$ cat config.mk
export PLATFORM = asap7
export DESIGN_NAME = pipe_stage_buffer
export DESIGN_NICKNAME = d
export VERILOG_FILES = /design/src/rtl/pipe_stage_buffer_pkg.sv /design/src/rtl/pipe_stage_buffer_wrap_counter.sv /design/src/rtl/pipe_stage_buffer.sv
export SDC_FILE = /design/constraint.sdc
export NUM_CORES = 1
export LEC_CHECK = 0
export ABC_CLOCK_PERIOD_IN_PS = 290
export BUFFER_PORTS_ARGS = -buffer_cell BUFx2_ASAP7_75t_R
export CAP_MARGIN = 20
export CORE_MARGIN = 1
export CORE_UTILIZATION = 40
export CORNER = BC
export CTS_BUF_LIST = BUFx16f_ASAP7_75t_R
export DETAILED_ROUTE_END_ITERATION = 7
export PLACE_DENSITY = 0.62
export REMOVE_ABC_BUFFERS = 1
export SLEW_MARGIN = 20
export SYNTH_ARGS = -nofsm -noshare
export SYNTH_HDL_FRONTEND = slang
export SYNTH_SLANG_ARGS = --single-unit
$ cat constraint.sdc
# times in ps, capacitances in fF
create_clock -name clk -period 290 [get_ports clk]
set_input_delay 14.5 -clock clk [delete_from_list [all_inputs] [get_ports clk]]
set_output_delay 14.5 -clock clk [all_outputs]
set_load 2 [all_outputs]
$ cat src/rtl/pipe_stage_buffer_pkg.sv
// Shared pipeline types: stage payload structs, pipeline control bundle and
// the sizing limits used by the elastic stage buffers.
package pipe_stage_buffer_pkg;

  // Largest entry count a stage buffer may be built with.
  localparam int PIPE_BUF_MAX_DEPTH = 8;

  // Per-stage control: flush squashes in-flight work, stall holds it.
  typedef struct packed {
    logic flush;
    logic stall;
  } pipe_ctrl_t;

  // Decode -> Execute payload; 64 bits so it drops into the default WIDTH.
  typedef struct packed {
    logic [31:0] pc;
    logic [19:0] imm;
    logic [4:0]  rd;
    logic [3:0]  alu_op;
    logic        reg_write;
    logic        mem_read;
    logic        mem_write;
  } execute_stage_pipe_reg_t;

  // Width of an index into a DEPTH-entry array; a single entry still needs one bit.
  function automatic int ptr_width(input int depth);
    return (depth > 1) ? $clog2(depth) : 1;
  endfunction

endpackage

$ cat src/rtl/pipe_stage_buffer_wrap_counter.sv
// Modulo-MAX pointer counter: counts 0..MAX-1 and wraps by explicit compare,
// so MAX need not be a power of two. clear wins over inc.
module wrap_counter
  import pipe_stage_buffer_pkg::*;
#(
  parameter  int MAX = 2,
  localparam int W   = ptr_width(MAX)
) (
  input  logic         clk,
  input  logic         rstn,
  input  logic         inc,
  input  logic         clear,
  output logic [W-1:0] value
);

  localparam logic [W-1:0] LAST = W'(MAX - 1);

  // Pointer register: reset/clear to zero, otherwise advance and wrap at LAST.
  always_ff @(posedge clk or negedge rstn) begin
    if (!rstn) begin
      value <= '0;
    end else if (clear) begin
      value <= '0;
    end else if (inc) begin
      if (value == LAST) begin
        value <= '0;
      end else begin
        value <= value + W'(1);
      end
    end
  end

endmodule

$ cat src/rtl/pipe_stage_buffer.sv
// Elastic pipeline register between two core stages. Holds up to DEPTH
// payloads of WIDTH bits behind a valid/ready handshake. out_data always
// comes straight from storage, so there is never a combinational path from
// in_data to out_data. flush_i squashes everything buffered plus this
// cycle's input and hides the head from downstream in the same cycle.
module pipe_stage_buffer
  import pipe_stage_buffer_pkg::*;
#(
  parameter  int WIDTH      = 64,
  parameter  int DEPTH      = 2,
  parameter  int READY_PASS = 1,
  localparam int CNT_W      = $clog2(DEPTH + 1)
) (
  input  logic             clk,
  input  logic             rstn,
  input  logic             flush_i,
  input  logic             in_valid,
  output logic             in_ready,
  input  logic [WIDTH-1:0] in_data,
  output logic             out_valid,
  input  logic             out_ready,
  output logic [WIDTH-1:0] out_data,
  output logic [CNT_W-1:0] count
);

  localparam int               PTR_W    = ptr_width(DEPTH);
  localparam logic [CNT_W-1:0] FULL_CNT = CNT_W'(DEPTH);
  localparam bit               PASS     = (READY_PASS != 0);

  if (DEPTH < 1 || DEPTH > PIPE_BUF_MAX_DEPTH) begin : g_bad_depth
    $error("pipe_stage_buffer: DEPTH=%0d outside 1..%0d", DEPTH, PIPE_BUF_MAX_DEPTH);
  end
  if (WIDTH < 1) begin : g_bad_width
    $error("pipe_stage_buffer: WIDTH=%0d must be at least 1", WIDTH);
  end

  pipe_ctrl_t       ctrl;
  logic             enq;
  logic             deq;
  logic             full;
  logic             empty;
  logic [PTR_W-1:0] rd_ptr;
  logic [PTR_W-1:0] wr_ptr;
  logic [CNT_W-1:0] count_q;
  logic [WIDTH-1:0] mem [DEPTH];

  // Handshake decode: a full buffer only takes new data when READY_PASS lets
  // the consumer free the head slot in the same cycle.
  always_comb begin
    ctrl       = '0;
    ctrl.flush = flush_i;
    ctrl.stall = ~out_ready;
    full       = (count_q == FULL_CNT);
    empty      = (count_q == '0);
    in_ready   = ~ctrl.flush & (~full | (PASS & ~ctrl.stall));
    out_valid  = ~empty & ~ctrl.flush;
    enq        = in_valid & in_ready;
    deq        = out_valid & out_ready;
  end

  assign out_data = mem[rd_ptr];
  assign count    = count_q;

  wrap_counter #(.MAX(DEPTH)) u_wr_ptr (
    .clk   (clk),
    .rstn  (rstn),
    .inc   (enq),
    .clear (flush_i),
    .value (wr_ptr)
  );

  wrap_counter #(.MAX(DEPTH)) u_rd_ptr (
    .clk   (clk),
    .rstn  (rstn),
    .inc   (deq),
    .clear (flush_i),
    .value (rd_ptr)
  );

  // Payload storage: written at the tail on enqueue; left untouched by flush.
  always_ff @(posedge clk or negedge rstn) begin
    if (!rstn) begin
      for (int i = 0; i < DEPTH; i++) begin
        mem[i] <= '0;
      end
    end else if (enq) begin
      mem[wr_ptr] <= in_data;
    end
  end

  // Occupancy: simultaneous enqueue and dequeue leave it unchanged.
  always_ff @(posedge clk or negedge rstn) begin
    if (!rstn) begin
      count_q <= '0;
    end else if (flush_i) begin
      count_q <= '0;
    end else begin
      case ({enq, deq})
        2'b10:   count_q <= count_q + CNT_W'(1);
        2'b01:   count_q <= count_q - CNT_W'(1);
        default: count_q <= count_q;
      endcase
    end
  end

  a_count_bound : assert property (@(posedge clk) disable iff (!rstn)
    count_q <= FULL_CNT);

  a_no_overflow : assert property (@(posedge clk) disable iff (!rstn)
    !(enq && full && !deq));

endmodule

=== Word-level counts from Yosys, hierarchy flattened ===
Index checks and enable logic that the tools add are counted.

* Output and inout bits: 68
* Memories: 0
* ROM bits: 0
* Latch bits: 0
* Input bits: 69
* Bits in writable memories: 0
* Logic and storage cells: 44
* Register bits: 132

* Eq/ne operators: 3
* Shift-type cells: 0
* Multiply operators: 0
* Bitwise logic cells: 10
* Reductions and logical operators: 5
* Div/mod/pow operators: 0
* Mux-type cells: 14
* $add $sub $neg: 4
* $lt $le $gt $ge: 3

{| class="wikitable"
|+ Operators with widths
! kind !! number
|-
| $mux W64 || 4
|-
| $bwmux W128 || 1
|-
| $demux W64 S1 || 1
|-
| $mux W1 || 6
|-
| $and A1 B1 Y1 || 4
|-
| $eq A2 B2 Y1 const B || 2
|-
| $ge A2 B2 Y1 const B || 2
|-
| $not A1 Y2 || 2
|-
| $pmux W2 S2 || 1
|-
| $reduce_bool A2 Y1 || 2
|-
| $not A1 Y1 || 3
|-
| $reduce_bool A3 Y1 || 1
|-
| $add A1 B1 Y1 const B || 2
|-
| $add A2 B1 Y2 const B || 1
|-
| $eq A2 B1 Y1 const B || 1
|-
| $logic_not A2 Y1 || 1
|-
| $lt A2 B1 Y1 const B || 1
|-
| $mux W2 || 1
|-
| $sub A2 B1 Y2 const B || 1
|-
| $logic_and A1 B1 Y1 || 1
|-
| $or A1 B1 Y1 || 1
|}

=== Longest topological paths before layout ===
Gate-level depths: netlist (run 1).

* Depth after elaboration: 8
* Gate-level depth with buffers: 7
* Gate-level depth less buffers: 4

=== Hierarchy ===
Synthesis (run 1) repeated with hierarchy kept, for this count alone.

* Cells, all modules: 743
* Area total of the unflattened synthesis: 101.929 µm²

{| class="wikitable"
|+ By module, submodules not included
! module !! seq. area each (µm²) !! times used !! cells an instance !! area each (µm²)
|-
| pipe_stage_buffer || 49.280 || 1 || 733 || 100.354
|-
| wrap_counter || 0.379 || 2 || 5 || 0.787
|}

=== Least setup slack after synthesis (run 1) ===
OpenSTA, ideal clock, no wires.

* Path type: register -> register
* From: reg count_q[0], in the netlist count[0]
* To: reg mem[100] in the netlist's numbering
* Buffers on the path: 3
* Data required time: 275.3 ps
* Period minus slack after synthesis: 175.7 ps
* Data arrival time: 161.0 ps
* Stages on the path, launching flop included: 8
* Slack: 114.3 ps
* Library setup time: 14.7 ps
* Cell sequence: DFFASRHQNx1 > INVx3 > OR3x1 > BUFx3 > BUFx6f > BUFx6f > AOI21x1 > AO21x1

* Word-level cells in the longest chain between the ends: 5

{| class="wikitable"
|+ Ends and longest elaborated chain
! what !! line !! source
|-
| from (decl) || pipe_stage_buffer.sv:44 || <nowiki>logic [CNT_W-1:0] count_q;</nowiki>
|-
| from (signal assigned) || pipe_stage_buffer.sv:99 || <nowiki>2'b10: count_q <= count_q + CNT_W'(1);</nowiki>
|-
| from (signal assigned) || pipe_stage_buffer.sv:100 || <nowiki>2'b01: count_q <= count_q - CNT_W'(1);</nowiki>
|-
| from (signal assigned) || pipe_stage_buffer.sv:101 || <nowiki>default: count_q <= count_q;</nowiki>
|-
| $eq A2 B2 Y1 || pipe_stage_buffer.sv:53 || <nowiki>full = (count_q == FULL_CNT);</nowiki>
|-
| $not A1 Y1 || pipe_stage_buffer.sv:55 || <nowiki>in_ready = ~ctrl.flush & (~full | (PASS & ~ctrl.stall));</nowiki>
|-
| $or A1 B1 Y1 || pipe_stage_buffer.sv:55 ||
|-
| $and A1 B1 Y1 || pipe_stage_buffer.sv:55 ||
|-
| $and A1 B1 Y1 || pipe_stage_buffer.sv:57 || <nowiki>enq = in_valid & in_ready;</nowiki>
|-
| to (signal, indexed assignment) || pipe_stage_buffer.sv:87 || <nowiki>mem[wr_ptr] <= in_data;</nowiki>
|-
| to (decl) || pipe_stage_buffer.sv:45 || <nowiki>logic [WIDTH-1:0] mem [DEPTH];</nowiki>
|}

Every way passes these cells.
A chain may end at the register's enable or synchronous reset.

=== Final worst setup path (run 1) ===
* From: reg count_q[0], in the netlist count[0]
* To: out in_ready

* Word-level cells in the longest chain between the ends: 4

{| class="wikitable"
|+ Ends and longest elaborated chain
! what !! line !! source
|-
| $eq A2 B2 Y1 || pipe_stage_buffer.sv:53 ||
|-
| $not A1 Y1 || pipe_stage_buffer.sv:55 ||
|-
| $or A1 B1 Y1 || pipe_stage_buffer.sv:55 ||
|-
| $and A1 B1 Y1 || pipe_stage_buffer.sv:55 ||
|-
| to (decl) || pipe_stage_buffer.sv:18 || <nowiki>output logic in_ready,</nowiki>
|}

Every way passes these cells.

==> results of run 1 <==
tightest hold or removal path, delay by kind of cell:
family | cells | cell delay [ps]
buf+inv | 2 | 24
compound gates | 2 | 21
synth_stat cells:
cell	instances	area, um2
AO21x1	131	11.5
AOI21x1	129	15.0
BUFx3	15	1.31
INVx1	69	3.02
DFFASRHQNx1	132	50.0
XOR2x2	2	0.321
BUFx6f	17	2.48
OR4x1	1	0.102
AO21x2	1	0.102
AND2x2	2	0.175
AND3x1	2	0.175
NAND2x1	65	5.69
TIEHIx1	1	0.0437
OA21x2	65	6.63
AOI211x1	1	0.175
AND2x4	2	0.292
AND4x1	1	0.102
OA211x2	1	0.117
OR3x1	2	0.175
BUFx2	25	1.82
INVx3	1	0.0729
state kept, by name, summed over array words and instances (netlist names):
signal	cells
u_wr_ptr.value	1
u_rd_ptr.value	1
mem	128
count	2
per-layer routing:
| layer | vias to the layer above | routed length (um) |
|---|---|---|
| M7 | - | 0 |
| M6 | 0 | 0 |
| M5 | 0 | 57 |
| M4 | 77 | 182 |
| M3 | 381 | 1030 |
| M2 | 4101 | 811 |
| M1 | 2840 | - |
cell families after synthesis:
| kind of cell | synth area share |
|---|---|
| flip-flops | 0.504 |
| XOR/XNOR | 0.00323 |
| other | 0.000440 |
| AND/OR/NAND/NOR | 0.0675 |
| AO/OA/AOI/OAI | 0.338 |
| buffers and inverters | 0.0876 |
power by group:
| group | internal [W] | switching (W) |
|---|---|---|
| logic | 0.000408 | 0.000338 |
| clock network | 0.000552 | 0.000323 |
| registers | 0.000811 | 0.000140 |
| total | 0.00177 | 0.000801 |
path summary, 6_finish.rpt:
| path | endpoint | depth (start not counted) |
|---|---|---|
| worst min register to register | mem[50]$_DFFE_PN0P_ | 2 |
| max in group asynchronous | mem[116]$_DFFE_PN0P_ | 4 |
| worst max register to register | mem[87]$_DFFE_PN0P_ | 4 |
| worst min-delay path | u_wr_ptr.value$_DFFE_PN0P_ | 4 |
| worst max-delay path | in_ready | 5 |
| min in group asynchronous | mem[21]$_DFFE_PN0P_ | 3 |
metrics by stage:
stage | hold WS, ps | power [W]
after floorplan | -2.40 | 0.00153
after global routing | 4.00 | 0.00266
after CTS | 0.137 | 0.00259
final | 3.81 | 0.00257
after global placement | 26.2 | 0.00167
after detailed placement | 26.1 | 0.00168
cell type report:
type,count,area (um2),share of cell area
repair buffers,285,21.3,0.163
tie cells,132,5.77,0.0442
well taps,116,3.38,0.0259
clock buffers,17,5.45,0.0418
multi-input cells,405,40.6,0.311
clock inverters,15,0.948,0.00726
flip-flops and latches,132,50.0,0.383
inverters,70,3.09,0.0237
==> flow_summary.ini, run 1 <==
[clocking]
cts_tree = built
ctsResizeCount = 0
clk_latency_ps = 47
cts_root_buf = BUFx16f
cts_sinks = 132
cts_buffers = 17
cts.path.max_buffers = 2
htree_levels = 4
clk_pin_slew_ps = 10
cts_hold_buf = 136
cts_setup_buffers = 0

[sta]
tightest_slew_ps = 167
max_freq_mhz = 3590
final_max_slew_viol_count = 0
finClkSkew_ps = 5.19
hold_viol = 0
rsz0062_at_grt = false
max_slew_margin = 0.478
setup_slack_ps = 11.3
tns_ps = 0
finalCritPeriodShare = 0.961
finalSetupViolations = 0
fin_crit_ps = 279

[status]
outcome = complete, no violations

[worst_setup_path]
path_cells = INVx3 > OR3x4 > BUFx6f > AND2x2 > BUFx2
cp.required_ps = 276
crit_arrival_ps = 264
critPathKind = flip-flop to primary output
worst_path_dominant_cell_family = simple AND/OR/NAND/NOR gates
cp_max_fo = 28
startpoint = count[0]$_DFFE_PN0P_
crit_buf_inv = 3
r2r_start = count[0]$_DFFE_PN0P_
crit_path_end_kind = primary output
critPathLaunchType = flip-flop
ff2ff_setup_slack_ps = 53
slowest_delay_ps = 57
cp_slowest_cell = OR3x4

[routing]
drcViolationCount = 0
vias = 7399
finalWirelength_mm = 2.08
drt_first_pass_iters = 3
drtIter0Drc = 136
postRouteAntennaNets = 0
viasPerCell = 6.31
wl_per_cell_um = 1.78

[final_layout]
final_common_cell = BUFx2
drive_gt1_frac = 0.371
fin_util = 0.531
fin_nets = 1112
instances_no_fill = 1172
antenna_cells = 0
n_fill_cell = 1358
layout_common_cells = BUFx2, DFFASRHQNx1, TIEHIx1, AO21x1, AOI21x1
design_area_um2 = 131
area_growth_pct = 31.5

[hold_path]
hp-start = flush_i
hold_class = input pin to flip-flop

[place]
pre_cts_slack_ps = 64.6
io_buffers = 136
placed_cells = 1004
dp_hpwl_mm = 1.26
gp_congestion = 0.534
post_dp_cell_area_um2 = 114

[global_routing]
grt_pass1_wl_mm = 3.35
grt_max_degree = 98
use_m3 = 0.162
grt.busiest_layer = M2
grt_pass1_vias = 7026
use_m2 = 0.189
globalRouteOverflowTotal = 0
track_usage = 0.0809
use_m4 = 0.0255

[floorplan]
rows = 58
ioPinCount = 137
start_util = 0.404
die_height_um = 17.8
fp.dieW_um = 17.8
coreArea_um2 = 246
dieArea_um2 = 315

[synthesis]
netlist_area_um2 = 99.3
ys_ff_latch = 132
netlist-cell-type-count = 21
postSynthAreaPerCell_um2 = 0.149
synth-seq-area-share = 0.504
ys_warn_count = 1
synthCells = 665

[power_and_ir_drop]
p_leak_nw = 57.1
ir_drop_mv = 8.60
pwr_density_cell_nw_per_um2 = 19700

[flow_run]
cap_violations = 0
Power figures use the tool's default switching activity.
==> run 2: changes to the inputs <==
--- a/config.mk
+++ b/config.mk
@@ -14,6 +14,7 @@
 export CTS_BUF_LIST = BUFx16f_ASAP7_75t_R
 export DETAILED_ROUTE_END_ITERATION = 7
 export PLACE_DENSITY = 0.62
+export RECOVER_POWER = 50
 export REMOVE_ABC_BUFFERS = 1
 export SLEW_MARGIN = 20
 export SYNTH_ARGS = -nofsm -noshare
==> flow_summary.ini, run 2 (synthesis results as in run 1) <==
[floorplan]
start_util = 0.404
dieArea_um2 = 315
coreArea_um2 = 246
rows = 58
die_height_um = 17.8
fp.dieW_um = 17.8
ioPinCount = 137

[power_and_ir_drop]
p_leak_nw = 56.8
ir_drop_mv = 8.54
pwr_density_cell_nw_per_um2 = 19700
total_power_w = 0.00257

[clocking]
cts_tree = built
cts_buffers = 17
cts_hold_buf = 136
clk_pin_slew_ps = 10
htree_levels = 4
cts.path.max_buffers = 2
cts_sinks = 132
ctsResizeCount = 0
cts_root_buf = BUFx16f
clk_latency_ps = 47
cts_setup_buffers = 0

[routing]
viasPerCell = 6.30
drcViolationCount = 0
wl_per_cell_um = 1.78
wl_m4_um = 182
postRouteAntennaNets = 0
wl_m3_mm = 1.03
drt-m2-wl_um = 811
finalWirelength_mm = 2.08
drt_first_pass_iters = 3
drtIter0Drc = 144
vias = 7379

[sta]
final_max_slew_viol_count = 0
tns_ps = 0
finalCritPeriodShare = 0.957
finalSetupViolations = 0
finClkSkew_ps = 5.18
fin_crit_ps = 278
rsz0062_at_grt = false
max_slew_margin = 0.368
max_freq_mhz = 3600
whs_ps = 3.99
tightest_slew_ps = 202
hold_viol = 0

[final_layout]
antenna_cells = 0
n_fill_cell = 1361
final_common_cell = BUFx2
drive_gt1_frac = 0.371
layout_common_cells = BUFx2, DFFASRHQNx1, TIEHIx1, AO21x1, AOI21x1
area_growth_pct = 31.3
largest_register_ff_count = 128
fin_nets = 1112
regMostFlops = mem

[global_routing]
globalRouteOverflowTotal = 0
track_usage = 0.0809
grt_pass1_vias = 7026
grt_pass1_wl_mm = 3.35
grt_max_degree = 98

[worst_setup_path]
cp_slowest_cell = OR3x4
cp_max_fo = 28
critPathKind = flip-flop to primary output
cp.required_ps = 276
critPathLaunchType = flip-flop
crit_arrival_ps = 263
crit_path_end_kind = primary output
path_cells = INVx3 > OR3x4 > BUFx6f > AND2x2 > BUFx2
slowest_delay_ps = 56

[place]
gp_congestion = 0.534
io_buffers = 136
dp_hpwl_mm = 1.26

[hold_path]
hold_class = input pin to flip-flop

[status]
outcome = complete, no violations

[flow_run]
cap_violations = 0
[run 2: cell count changes in the layout (fill, tap and decap cells not counted)]
cell	delta
BUFx2	+6
AND2x4	-1
AND2x2	+1
BUFx3	-6
[run 2: layout make-up]
cell class,count,area (um2),area share
Clock buffer,17,5.45,0.0418
Clock inverter,15,0.948,0.00727
Inverter,70,3.09,0.0237
Multi-Input combinational cell,405,40.6,0.311
Sequential cell,132,50.0,0.384
Tap cell,116,3.38,0.0259
Tie cell,132,5.77,0.0443
Timing Repair Buffer,285,21.2,0.162
[run 2: final timing paths]
| kind | start | endpoint | slack, ps | cells after the start |
|---|---|---|---|---|
| min reg2reg | mem[13]$_DFFE_PN0P_ | mem[13]$_DFFE_PN0P_ | 49 | 2 |
| min in group asynchronous | rstn | mem[21]$_DFFE_PN0P_ | 20 | 3 |
| max in group asynchronous | rstn | mem[116]$_DFFE_PN0P_ | 149 | 4 |
| max | count[0]$_DFFE_PN0P_ | in_ready | 12 | 5 |
| max reg2reg | count[0]$_DFFE_PN0P_ | mem[16]$_DFFE_PN0P_ | 17 | 4 |
| min | flush_i | u_wr_ptr.value$_DFFE_PN0P_ | 4 | 4 |
[run 2: through the flow]
stage | area [um2] | util | setup WS [ps] | std cells
finish | 130 | 0.530 | 12.4 | 1172
global route | 130 | 0.530 | 7.97 | 1172
CTS | 131 | 0.531 | 15.1 | 1172
detailed placement | 114 | 0.464 | 64.6 | 1004
global placement | 114 | 0.464 | 64.9 | 1004
floorplan | 99.5 | - | -339 | 739
[run 2: critical path: cells and delay by family, from the launching register on]
family        cells  cell delay, ps
flops             1              55
buf+inv           3              58
simple gates      2              82
[run 2: metal layers]
layer,share of wire,vias to the layer above,global-route usage
M6,0,0,0
M5,0.027,0,0.0208
M7,0,-,0
M4,0.087,77,0.0255
M2,0.39,4098,0.189
M1,-,2840,-
M3,0.50,364,0.162
[run 2: power breakdown]
group          leakage (nW)  switching, W  internal (W)
combinational          35.5      0.000338      0.000408
sequential             15.2      0.000140      0.000812
clock                  6.12      0.000323      0.000552
